==> config.mk <==
export PLATFORM = asap7
export DESIGN_NAME = decode_ctrl_stage_flat
export DESIGN_NICKNAME = d
export VERILOG_FILES = /design/src/rtl/decode_ctrl_stage_if.sv /design/src/rtl/decode_ctrl_stage.sv /design/src/flat_wrapper.sv
export SDC_FILE = /design/constraint.sdc
export NUM_CORES = 1
export LEC_CHECK = 0
export ABC_CLOCK_PERIOD_IN_PS = 1150
export BUFFER_PORTS_ARGS = -buffer_cell BUFx2_ASAP7_75t_R
export CORE_MARGIN = 0.75
export CORE_UTILIZATION = 32
export CORNER = WC
export DETAILED_ROUTE_END_ITERATION = 16
export SLEW_MARGIN = 0
export SYNTH_ARGS = -nofsm -noshare
export SYNTH_HDL_FRONTEND = slang
export SYNTH_SLANG_ARGS = --single-unit
==> constraint.sdc <==
# times in ps, capacitances in fF
create_clock -name i_clk -period 1150 [get_ports i_clk]
set_clock_uncertainty 20 [all_clocks]
set_input_delay 230 -clock i_clk [delete_from_list [all_inputs] [get_ports i_clk]]
set_output_delay 230 -clock i_clk [all_outputs]
set_load 10 [all_outputs]
==> src/rtl/decode_ctrl_stage_if.sv <==
// Handshake and control-bundle bus of the decode stage: fetch side (i_valid/o_ready/i_instr),
// execute side (o_valid/i_ready/bundle) and the pipeline flush.
interface decode_ctrl_stage_if;
  logic        i_valid;
  logic        o_ready;
  logic [31:0] i_instr;
  logic        i_flush;
  logic        o_valid;
  logic        i_ready;
  logic [2:0]  o_imm_src;
  logic [2:0]  o_result_src;
  logic [2:0]  o_alu_op;
  logic        o_mem_we;
  logic        o_reg_we;
  logic        o_alu_src;
  logic        o_branch;
  logic        o_jump;
  logic        o_pc_target_src;
  logic        o_mem_access;
  logic        o_load_instr;
  logic [1:0]  o_forward_src;
  logic        o_trap;
  logic [3:0]  o_cause;

  // Driven by the surrounding pipeline (fetch + execute).
  modport master (
    output i_valid, i_instr, i_flush, i_ready,
    input  o_ready, o_valid, o_imm_src, o_result_src, o_alu_op, o_mem_we, o_reg_we,
           o_alu_src, o_branch, o_jump, o_pc_target_src, o_mem_access, o_load_instr,
           o_forward_src, o_trap, o_cause
  );

  // Used by the decode stage itself.
  modport slave (
    input  i_valid, i_instr, i_flush, i_ready,
    output o_ready, o_valid, o_imm_src, o_result_src, o_alu_op, o_mem_we, o_reg_we,
           o_alu_src, o_branch, o_jump, o_pc_target_src, o_mem_access, o_load_instr,
           o_forward_src, o_trap, o_cause
  );
endinterface

==> src/rtl/decode_ctrl_stage.sv <==
// Registered RV32I/RV64I(+M) decode stage with a 2-entry FIFO skid buffer and trap hold-off.
// Define DECODE_PERF_CNT_EN to add the saturating o_instr_cnt / o_trap_cnt counters.
module decode_ctrl_stage #(
  parameter int XLEN       = 64,
  parameter int M_EXT      = 1,
  parameter int SKID_DEPTH = 2
) (
  input  logic               i_clk,
  input  logic               i_rst,
`ifdef DECODE_PERF_CNT_EN
  output logic [63:0]        o_instr_cnt,
  output logic [31:0]        o_trap_cnt,
`endif
  decode_ctrl_stage_if.slave bus
);

  localparam logic [6:0] OP_NONE   = 7'b0000000;
  localparam logic [6:0] OP_LOAD   = 7'b0000011;
  localparam logic [6:0] OP_IMM    = 7'b0010011;
  localparam logic [6:0] OP_AUIPC  = 7'b0010111;
  localparam logic [6:0] OP_IMM_W  = 7'b0011011;
  localparam logic [6:0] OP_STORE  = 7'b0100011;
  localparam logic [6:0] OP_R      = 7'b0110011;
  localparam logic [6:0] OP_LUI    = 7'b0110111;
  localparam logic [6:0] OP_R_W    = 7'b0111011;
  localparam logic [6:0] OP_BRANCH = 7'b1100011;
  localparam logic [6:0] OP_JALR   = 7'b1100111;
  localparam logic [6:0] OP_JAL    = 7'b1101111;
  localparam logic [6:0] OP_SYSTEM = 7'b1110011;

  typedef struct packed {
    logic [2:0] imm_src;
    logic [2:0] result_src;
    logic [2:0] alu_op;
    logic       mem_we;
    logic       reg_we;
    logic       alu_src;
    logic       branch;
    logic       jump;
    logic       pc_target_src;
    logic       mem_access;
    logic       load_instr;
    logic [1:0] forward_src;
    logic       trap;
    logic [3:0] cause;
  } ctrl_t;

  typedef enum logic {RUN, TRAP_WAIT} state_t;

  function automatic ctrl_t decode(input logic [31:0] instr);
    ctrl_t c;
    logic  illegal;
    c       = '0;
    illegal = 1'b0;
    case (instr[6:0])
      OP_NONE: ;
      OP_LOAD: begin
        c.reg_we = 1'b1; c.alu_src = 1'b1; c.mem_access = 1'b1; c.load_instr = 1'b1;
        c.result_src = 3'b001;
      end
      OP_IMM:   begin c.reg_we = 1'b1; c.alu_src = 1'b1; c.alu_op = 3'b010; end
      OP_IMM_W: begin
        if (XLEN == 32) illegal = 1'b1;
        else begin c.reg_we = 1'b1; c.alu_src = 1'b1; c.alu_op = 3'b011; end
      end
      OP_JALR: begin
        c.reg_we = 1'b1; c.alu_src = 1'b1; c.jump = 1'b1; c.pc_target_src = 1'b1;
        c.result_src = 3'b010;
      end
      OP_STORE: begin
        c.imm_src = 3'b001; c.alu_src = 1'b1; c.mem_we = 1'b1; c.mem_access = 1'b1;
      end
      OP_R, OP_R_W: begin
        if (instr[6:0] == OP_R_W && XLEN == 32) illegal = 1'b1;
        else begin
          c.reg_we = 1'b1;
          c.alu_op = (instr[6:0] == OP_R) ? 3'b010 : 3'b011;
          // funct7[0] set is only legal as the M-extension encoding.
          if (instr[25]) begin
            if (M_EXT != 0 && instr[31:25] == 7'b0000001) c.alu_op = 3'b100;
            else illegal = 1'b1;
          end
        end
      end
      OP_BRANCH: begin c.imm_src = 3'b010; c.branch = 1'b1; c.alu_op = 3'b001; end
      OP_JAL: begin
        c.imm_src = 3'b011; c.reg_we = 1'b1; c.jump = 1'b1; c.result_src = 3'b010;
      end
      OP_AUIPC: begin
        c.imm_src = 3'b100; c.reg_we = 1'b1; c.result_src = 3'b011; c.forward_src = 2'b01;
      end
      OP_LUI: begin
        c.imm_src = 3'b100; c.reg_we = 1'b1; c.result_src = 3'b100; c.forward_src = 2'b10;
      end
      OP_SYSTEM: begin
        if (instr[14:12] == 3'b000) begin
          c.trap  = 1'b1;
          c.cause = instr[20] ? 4'b0011 : 4'b1011;
        end else illegal = 1'b1;
      end
      default: illegal = 1'b1;
    endcase
    if (illegal) begin
      c       = '0;
      c.trap  = 1'b1;
      c.cause = 4'b0010;
    end
    return c;
  endfunction

  ctrl_t        mem_q [SKID_DEPTH];
  ctrl_t        in_ctrl, out_ctrl;
  state_t       state_q, state_d;
  logic [1:0]   count_q, count_d;
  logic         rd_ptr_q, rd_ptr_d, wr_ptr_q, wr_ptr_d;
  logic         ready_q, ready_d;
  logic         valid, accept, xfer;
  logic         unused_instr_bits;

  assign unused_instr_bits = ^{bus.i_instr[24:21], bus.i_instr[19:15], bus.i_instr[11:7]};

  assign in_ctrl = decode(bus.i_instr);
  assign valid   = (count_q != 2'd0);
  assign accept  = bus.i_valid & ready_q;
  assign xfer    = valid & bus.i_ready;

  // NOTE: every always_comb output gets a default first so no path leaves it unassigned (no latch).
  always_comb begin
    state_d  = state_q;
    count_d  = count_q;
    rd_ptr_d = rd_ptr_q;
    wr_ptr_d = wr_ptr_q;
    if (bus.i_flush) begin
      state_d  = RUN;
      count_d  = 2'd0;
      rd_ptr_d = 1'b0;
      wr_ptr_d = 1'b0;
    end else begin
      if (state_q == RUN && accept && in_ctrl.trap) state_d = TRAP_WAIT;
      // One-bit pointers wrap 1->0 naturally for the two-entry buffer.
      if (accept) wr_ptr_d = ~wr_ptr_q;
      if (xfer)   rd_ptr_d = ~rd_ptr_q;
      case ({accept, xfer})
        2'b10:   count_d = count_q + 2'd1;
        2'b01:   count_d = count_q - 2'd1;
        default: count_d = count_q;
      endcase
    end
    ready_d = (count_d != 2'(SKID_DEPTH)) && (state_d == RUN);
  end

  // NOTE: sequential state uses non-blocking assignments so all registers update from pre-edge values.
  always_ff @(posedge i_clk) begin
    if (i_rst) begin
      state_q  <= RUN;
      count_q  <= 2'd0;
      rd_ptr_q <= 1'b0;
      wr_ptr_q <= 1'b0;
      ready_q  <= 1'b1;
    end else begin
      state_q  <= state_d;
      count_q  <= count_d;
      rd_ptr_q <= rd_ptr_d;
      wr_ptr_q <= wr_ptr_d;
      ready_q  <= ready_d;
    end
  end

  // NOTE: buffer storage is not reset; outputs are gated by o_valid, so stale entries are never visible.
  always_ff @(posedge i_clk) begin
    if (accept && !bus.i_flush) mem_q[wr_ptr_q] <= in_ctrl;
  end

  assign out_ctrl = valid ? mem_q[rd_ptr_q] : '0;

  assign bus.o_ready         = ready_q;
  assign bus.o_valid         = valid;
  assign bus.o_imm_src       = out_ctrl.imm_src;
  assign bus.o_result_src    = out_ctrl.result_src;
  assign bus.o_alu_op        = out_ctrl.alu_op;
  assign bus.o_mem_we        = out_ctrl.mem_we;
  assign bus.o_reg_we        = out_ctrl.reg_we;
  assign bus.o_alu_src       = out_ctrl.alu_src;
  assign bus.o_branch        = out_ctrl.branch;
  assign bus.o_jump          = out_ctrl.jump;
  assign bus.o_pc_target_src = out_ctrl.pc_target_src;
  assign bus.o_mem_access    = out_ctrl.mem_access;
  assign bus.o_load_instr    = out_ctrl.load_instr;
  assign bus.o_forward_src   = out_ctrl.forward_src;
  assign bus.o_trap          = out_ctrl.trap;
  assign bus.o_cause         = out_ctrl.cause;

`ifdef DECODE_PERF_CNT_EN
  // Every legal non-bubble class sets at least one of these; bubbles and traps set none.
  logic out_is_instr;
  assign out_is_instr = out_ctrl.reg_we | out_ctrl.mem_we | out_ctrl.branch;

  always_ff @(posedge i_clk) begin
    if (i_rst) begin
      o_instr_cnt <= '0;
      o_trap_cnt  <= '0;
    end else if (xfer) begin
      if (out_is_instr && !(&o_instr_cnt)) o_instr_cnt <= o_instr_cnt + 64'd1;
      if (out_ctrl.trap && !(&o_trap_cnt)) o_trap_cnt <= o_trap_cnt + 32'd1;
    end
  end
`endif

endmodule

==> src/flat_wrapper.sv <==
// flat-port wrapper written by rule: the top's interface ports become plain ports
module decode_ctrl_stage_flat 
#(
  parameter int XLEN       = 64,
  parameter int M_EXT      = 1,
  parameter int SKID_DEPTH = 2
)
  (i_clk, i_rst, bus_i_valid, bus_i_instr, bus_i_flush, bus_i_ready, bus_o_ready, bus_o_valid, bus_o_imm_src, bus_o_result_src, bus_o_alu_op, bus_o_mem_we, bus_o_reg_we, bus_o_alu_src, bus_o_branch, bus_o_jump, bus_o_pc_target_src, bus_o_mem_access, bus_o_load_instr, bus_o_forward_src, bus_o_trap, bus_o_cause);
  decode_ctrl_stage_if bus_i ();
  input  logic i_clk;
  input  logic i_rst;
  input wire logic [$bits(bus_i.i_valid)-1:0] bus_i_valid;
  input wire logic [$bits(bus_i.i_instr)-1:0] bus_i_instr;
  input wire logic [$bits(bus_i.i_flush)-1:0] bus_i_flush;
  input wire logic [$bits(bus_i.i_ready)-1:0] bus_i_ready;
  output wire logic [$bits(bus_i.o_ready)-1:0] bus_o_ready;
  output wire logic [$bits(bus_i.o_valid)-1:0] bus_o_valid;
  output wire logic [$bits(bus_i.o_imm_src)-1:0] bus_o_imm_src;
  output wire logic [$bits(bus_i.o_result_src)-1:0] bus_o_result_src;
  output wire logic [$bits(bus_i.o_alu_op)-1:0] bus_o_alu_op;
  output wire logic [$bits(bus_i.o_mem_we)-1:0] bus_o_mem_we;
  output wire logic [$bits(bus_i.o_reg_we)-1:0] bus_o_reg_we;
  output wire logic [$bits(bus_i.o_alu_src)-1:0] bus_o_alu_src;
  output wire logic [$bits(bus_i.o_branch)-1:0] bus_o_branch;
  output wire logic [$bits(bus_i.o_jump)-1:0] bus_o_jump;
  output wire logic [$bits(bus_i.o_pc_target_src)-1:0] bus_o_pc_target_src;
  output wire logic [$bits(bus_i.o_mem_access)-1:0] bus_o_mem_access;
  output wire logic [$bits(bus_i.o_load_instr)-1:0] bus_o_load_instr;
  output wire logic [$bits(bus_i.o_forward_src)-1:0] bus_o_forward_src;
  output wire logic [$bits(bus_i.o_trap)-1:0] bus_o_trap;
  output wire logic [$bits(bus_i.o_cause)-1:0] bus_o_cause;
  assign bus_i.i_valid = bus_i_valid;
  assign bus_i.i_instr = bus_i_instr;
  assign bus_i.i_flush = bus_i_flush;
  assign bus_i.i_ready = bus_i_ready;
  assign bus_o_ready = bus_i.o_ready;
  assign bus_o_valid = bus_i.o_valid;
  assign bus_o_imm_src = bus_i.o_imm_src;
  assign bus_o_result_src = bus_i.o_result_src;
  assign bus_o_alu_op = bus_i.o_alu_op;
  assign bus_o_mem_we = bus_i.o_mem_we;
  assign bus_o_reg_we = bus_i.o_reg_we;
  assign bus_o_alu_src = bus_i.o_alu_src;
  assign bus_o_branch = bus_i.o_branch;
  assign bus_o_jump = bus_i.o_jump;
  assign bus_o_pc_target_src = bus_i.o_pc_target_src;
  assign bus_o_mem_access = bus_i.o_mem_access;
  assign bus_o_load_instr = bus_i.o_load_instr;
  assign bus_o_forward_src = bus_i.o_forward_src;
  assign bus_o_trap = bus_i.o_trap;
  assign bus_o_cause = bus_i.o_cause;
  decode_ctrl_stage #(.XLEN(XLEN), .M_EXT(M_EXT), .SKID_DEPTH(SKID_DEPTH)) u_core (.i_clk(i_clk), .i_rst(i_rst), .bus(bus_i));
endmodule
## After elaboration in Yosys (flattened, before gate mapping)

Memories as Yosys holds them, arrays and structs flattened. A register that Yosys moved wholly into a read port is not among the register bits.
Cells that the tools add are included.

- Add/sub/neg operators: 2
- Eq/ne operators: 16
- Order comparisons: 0
- Reduce and logical (&&, ||, !) cells: 16
- Divide/modulo/power cells: 0
- Mux-type cells: 32
- Bitwise operators: 6
- Shifts and indexed selects: 0
- $mul: 0

Operator list:

| cell | count |
|---|---|
| $mux W24 | 2 |
| $pmux W3 S4 | 3 |
| $eq A7 B6 Y1 const B | 4 |
| $eq A7 B7 Y1 const B | 4 |
| $eq A7 B5 Y1 const B | 3 |
| $mux W1 | 18 |
| $mux W5 | 2 |
| $reduce_or A10 Y1 | 1 |
| $reduce_or A2 Y1 | 5 |
| $reduce_or A9 Y1 | 1 |
| $pmux W2 S2 | 2 |
| $eq A7 B1 Y1 const B | 1 |
| $eq A7 B2 Y1 const B | 1 |
| $logic_not A7 Y1 | 1 |
| $mux W3 | 2 |
| $reduce_or A5 Y1 | 1 |
| $logic_and A1 B1 Y1 | 4 |
| $mux W4 | 1 |
| $not A1 Y1 | 4 |
| $logic_not A3 Y1 | 1 |
| $pmux W1 S3 | 1 |
| $add A2 B1 Y2 const B | 1 |
| $and A1 B1 Y1 | 2 |
| $eq A2 B1 Y1 const B | 1 |
| other kinds (6) | 6 |

- Output and inout bits: 26
- Logic and storage cells: 78
- Latch bits: 0
- Register bits: 6
- Memories: 1
- Memory bits (writable): 48
- Input port bits: 37
- Bits in read-only memories: 0

Memories:

| memory | depth | width | rd ports | clocked after Yosys merged registers in | write ports | RTL line | text |
|---|---|---|---|---|---|---|---|
| u_core.mem_q | 2 | 24 | 1 | 1 | 1 | decode_ctrl_stage.sv:111 | `ctrl_t mem_q [SKID_DEPTH];` |

## Depth between registers and ports, before layout

Gate-level depths: netlist (run 1).

- Word-level depth: 11
- Mapped depth: 7
- Gate-level depth less buffers: 5

## Worst setup path before layout (run 1)

OpenSTA, ideal clock, no wires.

- Kind: register to output
- Start point: register u_core.count_q[1]
- End point: output port bus_o_cause[1]
- Data required time: 900.0 ps
- Setup slack: 527.8 ps
- Stages on the path, launching flop included: 7
- Arrival time: 372.2 ps
- Path through: DFFHQNx1 BUFx2 NAND2x1 BUFx2 OA211x2 BUFx2 BUFx2

- Longest elaborated chain between the ends: 2

Ends and longest elaborated chain:

| item | RTL line | text |
|---|---|---|
| start: declaration | decode_ctrl_stage.sv:114 | `logic [1:0] count_q, count_d;` |
| start signal: assignment | decode_ctrl_stage.sv:162 | `count_q <= count_d;` |
| $reduce_bool A2 Y1 | decode_ctrl_stage.sv:123 | `assign valid = (count_q != 2'd0);` |
| $mux W24 | decode_ctrl_stage.sv:174 | `assign out_ctrl = valid ? mem_q[rd_ptr_q] : '0;` |
| end: declaration | flat_wrapper.sv:31 | `output wire logic [$bits(bus_i.o_cause)-1:0] bus_o_cause;` |

Every way passes these cells.

==> results of run 1 <==
==> through the flow <==
step           utilization, %  hold slack, ps  worst slack (ps)  instance area, um^2
6_report                 35.0            76.7               405                 43.1
5_1_grt                  35.0            79.1               381                 43.1
4_1_cts                  35.0            77.0               404                 43.1
3_5_place_dp             34.4            76.3               502                 42.4
3_3_place_gp             34.4            76.5               505                 42.4
2_1_floorplan               -            74.6               528                 39.7
==> Yosys cell counts (all sizes together) <==
| cell | number | area (um^2) |
|---|---|---|
| AO221 | 1 | 0.160 |
| AND4 | 4 | 0.408 |
| NAND2 | 36 | 3.15 |
| OA21 | 19 | 1.94 |
| OR4 | 2 | 0.204 |
| AND3 | 5 | 0.437 |
| AO31 | 1 | 0.233 |
| AOI21 | 5 | 0.583 |
| OAI21 | 2 | 0.233 |
| OA31 | 1 | 0.219 |
| AOI211 | 2 | 0.350 |
| INV | 39 | 1.71 |
| TIELO | 1 | 0.0437 |
| AO21 | 31 | 2.71 |
| AO32 | 1 | 0.117 |
| XOR2 | 1 | 0.160 |
| AND2 | 26 | 2.27 |
| DFFHQN | 49 | 14.3 |
| OR3 | 10 | 0.875 |
| XNOR2 | 1 | 0.160 |
| OR5 | 2 | 0.233 |
| OR2 | 6 | 0.525 |
| OA211 | 21 | 2.45 |
| NOR2 | 27 | 2.42 |
| BUF | 43 | 3.21 |
| AND5 | 5 | 0.583 |
==> registers in the layout, indices dropped and copies added, names as in the netlist, named ones only <==
| name | count |
|---|---|
| u_core.rd_ptr_q | 1 |
| u_core.wr_ptr_q | 1 |
| u_core.state_q | 1 |
| u_core.count_q | 2 |
| u_core.bus.o_ready | 1 |
| u_core.mem_q | 42 |
==> per-layer routing <==
metal	vias to the layer above	global-route usage, %	wire length, um
M3	95	10.5	322
M7	-	0	0
M6	0	0	0
M1	1123	-	-
M2	1406	13.0	318
M4	22	1.49	39
M5	0	1.66	17
==> cell type report <==
| cell class | count | area share (%) |
|---|---|---|
| flip-flops and latches | 49 | 33.2 |
| tie cells | 1 | 0.101 |
| clock buffers | 8 | 1.79 |
| inverters | 39 | 3.95 |
| multi-input cells | 209 | 47.3 |
| well taps | 82 | 5.54 |
| repair buffers | 48 | 8.11 |
==> power groups by stage <==
stage | Clock [mW] | Combinational (mW) | Sequential (mW)
after floorplan | 0 | 0.0166 | 0.0499
after global placement | 0 | 0.0185 | 0.0501
final | 0.0206 | 0.0186 | 0.0484
after global routing | 0.0221 | 0.0197 | 0.0486
after CTS | 0.0211 | 0.0187 | 0.0485
after detailed placement | 0 | 0.0186 | 0.0501
==> cells by family after synthesis <==
logic type	Yosys count	synth area share, %
AO/OA/AOI/OAI	84	22.7
XOR/XNOR	2	0.809
buffers and inverters	82	12.4
flip-flops	49	36.0
other	1	0.110
AND/OR/NAND/NOR	123	28.0
==> worst max-delay path: cells and delay by family (launching register included) <==
family,cells,cell delay (ps)
buffers and inverters,2,187
AND/OR/NAND/NOR,1,27
flip-flops,1,119
AO/OA/AOI/OAI,1,66
==> worst max-delay path by stage <==
stage | start | end | slack, ps
after floorplan | u_core.count_q[1]$_SDFF_PP0_ | bus_o_cause[1] | 528
after global placement | register | bus_o_trap | 505
after detailed placement | register | bus_o_trap | 502
after CTS | register | bus_o_trap | 404
after global routing | register | bus_o_imm_src[1] | 381
final | register | bus_o_imm_src[1] | 405
==> results.yml, run 1 <==
outcome:
  status: "completed"
clock_tree:
  clk_path_buf_depth: 2
  cts.htree.levels: 2
  cts_tree: "done"
  cts_hold_buf: 0
  clock_latency_ps: 82
  cts_sinks: 49
  cts.repair.resized: 0
  postCtsSetupBuffers: 0
  numCtsBuffers: 5
  clk_pin_slew_ps: 39
  root_buffer: "BUFx4"
sta:
  fin_setup_tns_ps: 0
  rsz0062_at_grt: "no"
  hold_violations: 0
  worstMarginPinSlew_ps: 229
  fin_crit_sh_pct: 64.8
  drv_slew: 0
  fmax_mhz: 1340
  min_period_ps: 745
  setup_viol: 0
  maxSlewHeadroom_pct: 28.6
critical_path:
  worstPathArrival_ps: 495
  crit_top_cell: "BUFx2"
  required_ps: 900
  reg2reg_slack_ps: 745
  path_max_fanout: 34
  path_cells: "BUFx2 > NAND2x1 > OA211x2 > BUFx2"
  slowest_stage: "BUFx2"
  regToRegEndpoint: "u_core.mem_q[1][0]$_DFFE_PP_"
  rr_worst_depth: 4
  startpoint_type: "register"
  path_class: "register to output pin"
  end_kind: "output pin"
  r2r-start: "u_core.bus.o_ready$_SDFF_PP1_"
  cpPeakStageDelay_ps: 129
power_and_ir_drop:
  clockPowerShare_pct: 23.5
  swShare_pct: 27.1
  total_power_mw: 0.0876
  p_comb_share_pct: 21.2
  power.leakage_nw: 562
  power.density_nw_per_um2: 2030
  internal_power_mw: 0.0633
  ir_drop_v: 0.000720
  power_frac_seq_pct: 55.3
  p_switching_mw: 0.0238
floorplan:
  io_pins: 63
  rows: 41
  core_area_um2: 123
  dieArea_um2: 160
  chipWidth_um: 12.6
  initial_core_util_pct: 32.2
  die_y_um: 12.6
global_routing:
  grt_pass1_vias: 2546
  grt_pass1_wl_um: 1140
  grt_max_degree: 35
  grt.total_usage_pct: 5.46
  grt_overflow: 0
yosys:
  synth_cell_type_count: 28
  yosysSeqAreaShare_pct: 36.0
  yosys_warnings: 1
  synth_area_um2: 39.7
  synth_cells: 341
  synth-seq-cells: 49
  syn_nets: 378
  syn_avg_cell_area_um2: 0.116
final_layout:
  mostFrequentLayoutCells: "50 x BUFx2, 48 x DFFHQNx1, 39 x INVx1"
  num-nets-final: 390
  drive_gt1_share_pct: 38.1
  fillers: 632
  regArea_um2: 14.3
  area_growth_pct: 8.75
  finalNonFillerCells: 436
  multi_input_area_um2: 20.4
  diodes: 0
  final_common_cell: "BUFx2"
drt:
  finalWirelength_um: 698
  vias: 2646
  wire_per_inst_um: 1.60
  drtIter0Drc: 50
  drt_first_pass_iters: 3
  ant_nets: 0
  via_per_inst: 6.07
  drcViolationCount: 0
hold_path:
  hold_path.class: "register to register"
  hold_path_end: "u_core.mem_q[1][9]$_DFFE_PP_"
  worstHoldPathCells: 2
  hp-start: "u_core.mem_q[1][9]$_DFFE_PP_"
flow_run:
  drv_cap: 0
placement:
  gp_congestion: 0.512
  place_inst: 428
  hpwl_um: 508
  io_buffers: 47
Note: power is estimated with default switching activity, not from simulation.
==> inputs of run 2 (changes only) <==
--- a/config.mk
+++ b/config.mk
@@ -5,7 +5,8 @@
 export SDC_FILE = /design/constraint.sdc
 export NUM_CORES = 1
 export LEC_CHECK = 0
-export ABC_CLOCK_PERIOD_IN_PS = 1150
+export ABC_AREA = 1
+export ABC_CLOCK_PERIOD_IN_PS = 780
 export BUFFER_PORTS_ARGS = -buffer_cell BUFx2_ASAP7_75t_R
 export CORE_MARGIN = 0.75
 export CORE_UTILIZATION = 32
==> constraint.sdc (replaced) <==
# times in ps, capacitances in fF
create_clock -name i_clk -period 780 [get_ports i_clk]
set_clock_uncertainty 20 [all_clocks]
set_input_delay 156 -clock i_clk [delete_from_list [all_inputs] [get_ports i_clk]]
set_output_delay 156 -clock i_clk [all_outputs]
set_load 10 [all_outputs]
==> run 2 against run 1 <==
Clock-buffer cell count did not move. Largest cell class unchanged. Critical path type unchanged. Synthesized area increased by 3.3%. Final cell count is 2.5% higher. Design area increased by 4.1%. Global-route usage down 0.22 points. Via count down 3.4%. Sequential power increased by 59%. Critical path depth is the same. Worst setup slack worse by 280 ps. Critical endpoint is now bus_o_result_src[2]. Synthesized cell count rose by 1.2%.
==> results.yml, run 2 <==
yosys:
  synth_cells: 345
  synth_compound_area_share_pct: 21.1
  yosys.area_share.simple_pct: 30.3
  yosysSeqAreaShare_pct: 34.9
  yosys.area.top_type_share_pct: 34.9
  synth_area_leaders: "DFFHQNx1 35%, NOR2x1 10%, AO21x1 7.5%, NAND2x1 7.5%, OA211x2 6.0%"
  synth_comb_area_leader: "simple AND/OR/NAND/NOR gates"
  ys.flop_type: "DFFHQNx1"
  synthTopCellsByCount: "49 x DFFHQNx1, 48 x NOR2x1, 37 x INVx1"
  syn_nets: 382
  synth_cell_type_count: 30
  yosysTopAreaCell: "DFFHQNx1"
  synthAdderAreaFrac_pct: 0
  syn_avg_cell_area_um2: 0.119
  synthXorXnorAreaFrac_pct: 1.60
  synth_area_um2: 41.0
  yosysMostFrequentCell: "DFFHQNx1"
  synthArstFlopShare_pct: 0
  yosys_warnings: 1
  synth-seq-cells: 49
drt:
  finalWirelength_um: 681
  drtIter0Drc: 48
  drcViolationCount: 0
  drt_first_pass_iters: 2
  via_per_inst: 5.72
  vias: 2555
  ant_nets: 0
  wire_per_inst_um: 1.52
floorplan:
  core_area_um2: 125
  io_pins: 63
  initial_core_util_pct: 32.8
  chipWidth_um: 12.8
  dieArea_um2: 164
  die_y_um: 12.8
  rows: 41
sta:
  fmax_mhz: 1520
  fin_setup_tns_ps: 0
  hold_violations: 0
  drv_slew: 0
  maxSlewHeadroom_pct: 33.1
  fin_crit_sh_pct: 84.5
  setup_viol: 0
  rsz0062_at_grt: "no"
  holdWs_ps: 57.0
  worstMarginPinSlew_ps: 214
  min_period_ps: 659
power_and_ir_drop:
  clockPowerShare_pct: 21.5
  internal_power_mw: 0.0991
  swShare_pct: 29.0
  power.leakage_nw: 553
  total_power_mw: 0.140
  power.density_nw_per_um2: 3130
  ir_drop_v: 0.00133
  p_comb_share_pct: 23.8
  power_frac_seq_pct: 54.8
  p_switching_mw: 0.0407
global_routing:
  grt_overflow: 0
  grt.total_usage_pct: 5.24
  grt_pass1_vias: 2512
  grt_pass1_wl_um: 1110
  grt_max_degree: 26
critical_path:
  startpoint_type: "register"
  path_class: "register to output pin"
  slowest_stage: "DFFHQNx2"
  end_kind: "output pin"
  cpPeakStageDelay_ps: 167
  worstPathArrival_ps: 483
  path_cells: "BUFx3 > NAND2x1 > OA211x2 > BUFx2"
  required_ps: 604
  path_max_fanout: 25
  rr_worst_depth: 6
final_layout:
  final_common_cell: "BUFx2"
  num-nets-final: 401
  mostFrequentLayoutCells: "51 x BUFx2, 48 x NOR2x1, 48 x DFFHQNx1"
  reg_top3: "u_core.mem_q (42), u_core.count_q (2)"
  finalNonFillerCells: 447
  largest_register: "u_core.mem_q"
  fillers: 654
  diodes: 0
  area_growth_pct: 9.57
  largest_register_ff_count: 42
  drive_gt1_share_pct: 34.0
placement:
  hpwl_um: 533
  gp_congestion: 0.526
  io_buffers: 47
  place_inst: 439
clock_tree:
  cts.htree.levels: 2
  cts_tree: "done"
  cts.repair.resized: 0
  clock_latency_ps: 82
  root_buffer: "BUFx4"
  clk_path_buf_depth: 2
  cts_hold_buf: 0
  postCtsSetupBuffers: 0
  clk_pin_slew_ps: 39
  cts_sinks: 49
  numCtsBuffers: 5
outcome:
  status: "completed"
flow_run:
  drv_cap: 0
hold_path:
  hold_path.class: "register to register"
  worstHoldPathCells: 1
==> run 2: routing by layer <==
layer	global-route usage (%)	routed length, um
M7	0	0
M6	0	0
M5	1.48	20
M4	1.71	38
M3	10.1	313
M2	12.3	310
==> run 2: path summary, 6_finish.rpt <==
kind,from,end,slack (ps)
worst max-delay path,register,bus_o_result_src[2],121
worst max register to register,u_core.bus.o_ready$_SDFF_PP1_,u_core.mem_q[1][13]$_DFFE_PP_,312
worst min register to register,u_core.mem_q[1][4]$_DFFE_PP_,u_core.mem_q[1][4]$_DFFE_PP_,57
worst min-delay path,u_core.mem_q[1][4]$_DFFE_PP_,u_core.mem_q[1][4]$_DFFE_PP_,57
==> run 2: cells by family after synthesis <==
family	after synthesis
flip-flops	49
XOR/XNOR	4
AND/OR/NAND/NOR	127
buffers and inverters	81
AO/OA/AOI/OAI	83
other	1
==> run 2: critical path, delay by kind of cell, from the launching register on <==
kind	cells	cell delay [ps]
flops	1	167
buf+inv	2	148
compound gates	1	61
simple gates	1	20
==> run 2: cell type report <==
| class | instances | area [um^2] | area share, % |
|---|---|---|---|
| clock buffers | 8 | 0.773 | 1.72 |
| flip-flops and latches | 49 | 14.3 | 31.9 |
| tie cells | 1 | 0.0437 | 0.0974 |
| inverters | 43 | 2.01 | 4.48 |
| repair buffers | 50 | 3.66 | 8.15 |
| well taps | 82 | 2.39 | 5.33 |
| multi-input cells | 214 | 21.7 | 48.4 |
==> run 2: per-stage QoR <==
step,util [%],cell area (um^2),setup slack (ps)
global placement,35.3,44.1,214
CTS,35.9,44.9,116
global route,35.9,44.9,94.2
detailed placement,35.3,44.1,213
floorplan,-,41.0,238
finish,35.9,44.9,121
==> run 2: power groups by stage <==
stage | Sequential (mW) | Clock [mW] | Combinational, mW
2_1_floorplan | 0.0787 | 0 | 0.0298
3_3_place_gp | 0.0794 | 0 | 0.0333
3_5_place_dp | 0.0794 | 0 | 0.0335
4_1_cts | 0.0770 | 0.0311 | 0.0336
5_1_grt | 0.0773 | 0.0328 | 0.0354
6_report | 0.0769 | 0.0302 | 0.0334
==> inputs of run 3 (changes only) <==
--- a/config.mk
+++ b/config.mk
@@ -5,8 +5,8 @@
 export SDC_FILE = /design/constraint.sdc
 export NUM_CORES = 1
 export LEC_CHECK = 0
-export ABC_AREA = 1
-export ABC_CLOCK_PERIOD_IN_PS = 780
+export ABC_AREA = 0
+export ABC_CLOCK_PERIOD_IN_PS = 570
 export BUFFER_PORTS_ARGS = -buffer_cell BUFx2_ASAP7_75t_R
 export CORE_MARGIN = 0.75
 export CORE_UTILIZATION = 32
==> constraint.sdc (replaced) <==
# times in ps, capacitances in fF
create_clock -name i_clk -period 570 [get_ports i_clk]
set_clock_uncertainty 20 [all_clocks]
set_input_delay 114 -clock i_clk [delete_from_list [all_inputs] [get_ports i_clk]]
set_output_delay 114 -clock i_clk [all_outputs]
set_load 10 [all_outputs]
==> run 3 against run 2 <==
Critical path depth did not move. First-iteration DRC count fell by 25%. Largest power group unchanged. Hold slack got worse by 5.4 ps. Clock power rose by 30%. Die area fell by 2.8%. Sequential share of layout area rose by 1.1 points. Register-to-register slack got worse by 140 ps.
==> results.yml, run 3 (synthesized netlist as in run 1, its figures left out) <==
final_layout:
  area_growth_pct: 9.59
  mostFrequentLayoutCells: "50 x BUFx2, 47 x DFFHQNx1, 39 x INVx1"
  drive_gt1_share_pct: 39.0
  diodes: 0
  final_util_pct: 35.3
  finalNonFillerCells: 438
  largest_register_ff_count: 42
  fillers: 641
  final_common_cell: "BUFx2"
  largest_register: "u_core.mem_q"
  reg_top3: "u_core.mem_q (42), u_core.count_q (2)"
  multi_input_area_um2: 20.5
  num-nets-final: 393
  regArea_um2: 14.3
placement:
  hpwl_um: 512
  gp_congestion: 0.504
  place_inst: 431
  io_buffers: 47
sta:
  holdWs_ps: 51.6
  fin_crit_sh_pct: 95.3
  fin_setup_tns_ps: 0
  setup_viol: 0
  drv_slew: 0
  worstMarginPinSlew_ps: 197
  rsz0062_at_grt: "no"
  min_period_ps: 543
  fmax_mhz: 1840
  maxSlewHeadroom_pct: 38.4
  hold_violations: 0
drt:
  wire_per_inst_um: 1.58
  drtIter0Drc: 36
  via_per_inst: 6.06
  drcViolationCount: 0
  finalWirelength_um: 693
  vias: 2655
  drt_first_pass_iters: 2
  ant_nets: 0
critical_path:
  startpoint_type: "register"
  cpPeakStageDelay_ps: 128
  slowest_stage: "DFFHQNx2"
  worstPathArrival_ps: 409
  path_cells: "NAND2x2 > BUFx2 > OA211x2 > BUFx2"
  path_class: "register to output pin"
  end_kind: "output pin"
  required_ps: 436
  crit_top_cell: "BUFx2"
  path_max_fanout: 7
floorplan:
  dieArea_um2: 160
  io_pins: 63
  initial_core_util_pct: 32.2
  rows: 41
  chipWidth_um: 12.6
  core_area_um2: 123
  die_y_um: 12.6
power_and_ir_drop:
  power.density_nw_per_um2: 4010
  power.leakage_nw: 574
  ir_drop_v: 0.00167
hold_path:
  hold_path.class: "input port to register"
clock_tree:
  cts_tree: "done"
  root_buffer: "BUFx4"
  cts.htree.levels: 2
  clk_path_buf_depth: 2
  clk_pin_slew_ps: 37
  clock_latency_ps: 81
  cts_sinks: 49
  numCtsBuffers: 5
global_routing:
  grt_pass1_wl_um: 1120
  grt_max_degree: 43
  grt_overflow: 0
  grt.total_usage_pct: 5.35
  grt_pass1_vias: 2555
flow_run:
  drv_cap: 0
outcome:
  status: "completed"
[run 3: cell types whose count changed in the layout (fill, tap and decap cells not counted), sizes merged, moves of 5 or more]
cell,previous run,this run
AND2,15,26
AOI21,16,5
OAI21,7,2
AND5,0,5
OA21,3,19
NOR2,57,27
OR3,3,10
[run 3: path summary, 6_finish.rpt]
path | depth (start not counted) | end | startpoint | slack, ps
setup / recovery | 4 | bus_o_alu_op[0] | u_core.count_q[1]$_SDFF_PP0_ | 27
hold / removal | 3 | u_core.bus.o_ready$_SDFF_PP1_ | bus_i_flush | 52
setup reg to reg | 4 | u_core.mem_q[1][10]$_DFFE_PP_ | u_core.bus.o_ready$_SDFF_PP1_ | 175
hold reg to reg | 2 | u_core.mem_q[1][5]$_DFFE_PP_ | u_core.mem_q[1][5]$_DFFE_PP_ | 77
[run 3: metrics by stage]
stage	cell area, um^2	power (mW)	worst slack [ps]
floorplan	39.7	0.134	63.8
global placement	42.7	0.138	97.9
detailed placement	42.7	0.139	97.6
CTS	43.4	0.176	0.623
global route	43.5	0.180	10.7
finish	43.5	0.175	26.7
[run 3: cell type report]
cell class / count / share of cell area, %
tap: 82 / 5.50
sequential: 49 / 32.9
tie: 1 / 0.101
clock buffer: 7 / 1.61
inverter: 39 / 3.92
timing repair buffer: 51 / 8.82
multi-input combinational: 209 / 47.1
[run 3: layer usage]
metal  global-route usage, %  up-vias  part of all wire, %  wire length, um
M3                      10.2       93                   46              319
M4                      1.49       23                  5.5               38
M5                      1.71        0                  2.5               17
M7                         0        -                    0                0
M2                      12.7     1411                   46              317
M6                         0        0                    0                0
M1                         -     1128                    -                -
[run 3: worst max-delay path: cells and delay by family (launching register included)]
family,cells,cell delay [ps]
flip-flops,1,128
AO/OA/AOI/OAI,1,46
AND/OR/NAND/NOR,1,43
buffers and inverters,2,109
[run 3: what timing repair did]
action,4_1_cts,5_1_grt
setup buffers,0,0
hold buffers,0,0
resized for setup,0,2
endpoints found under the setup margin,0,23
[run 3: where the power goes]
group          internal, mW  switching (mW)
registers            0.0928         0.00472
logic                0.0176          0.0195
clock network        0.0163          0.0230
total                 0.127          0.0472
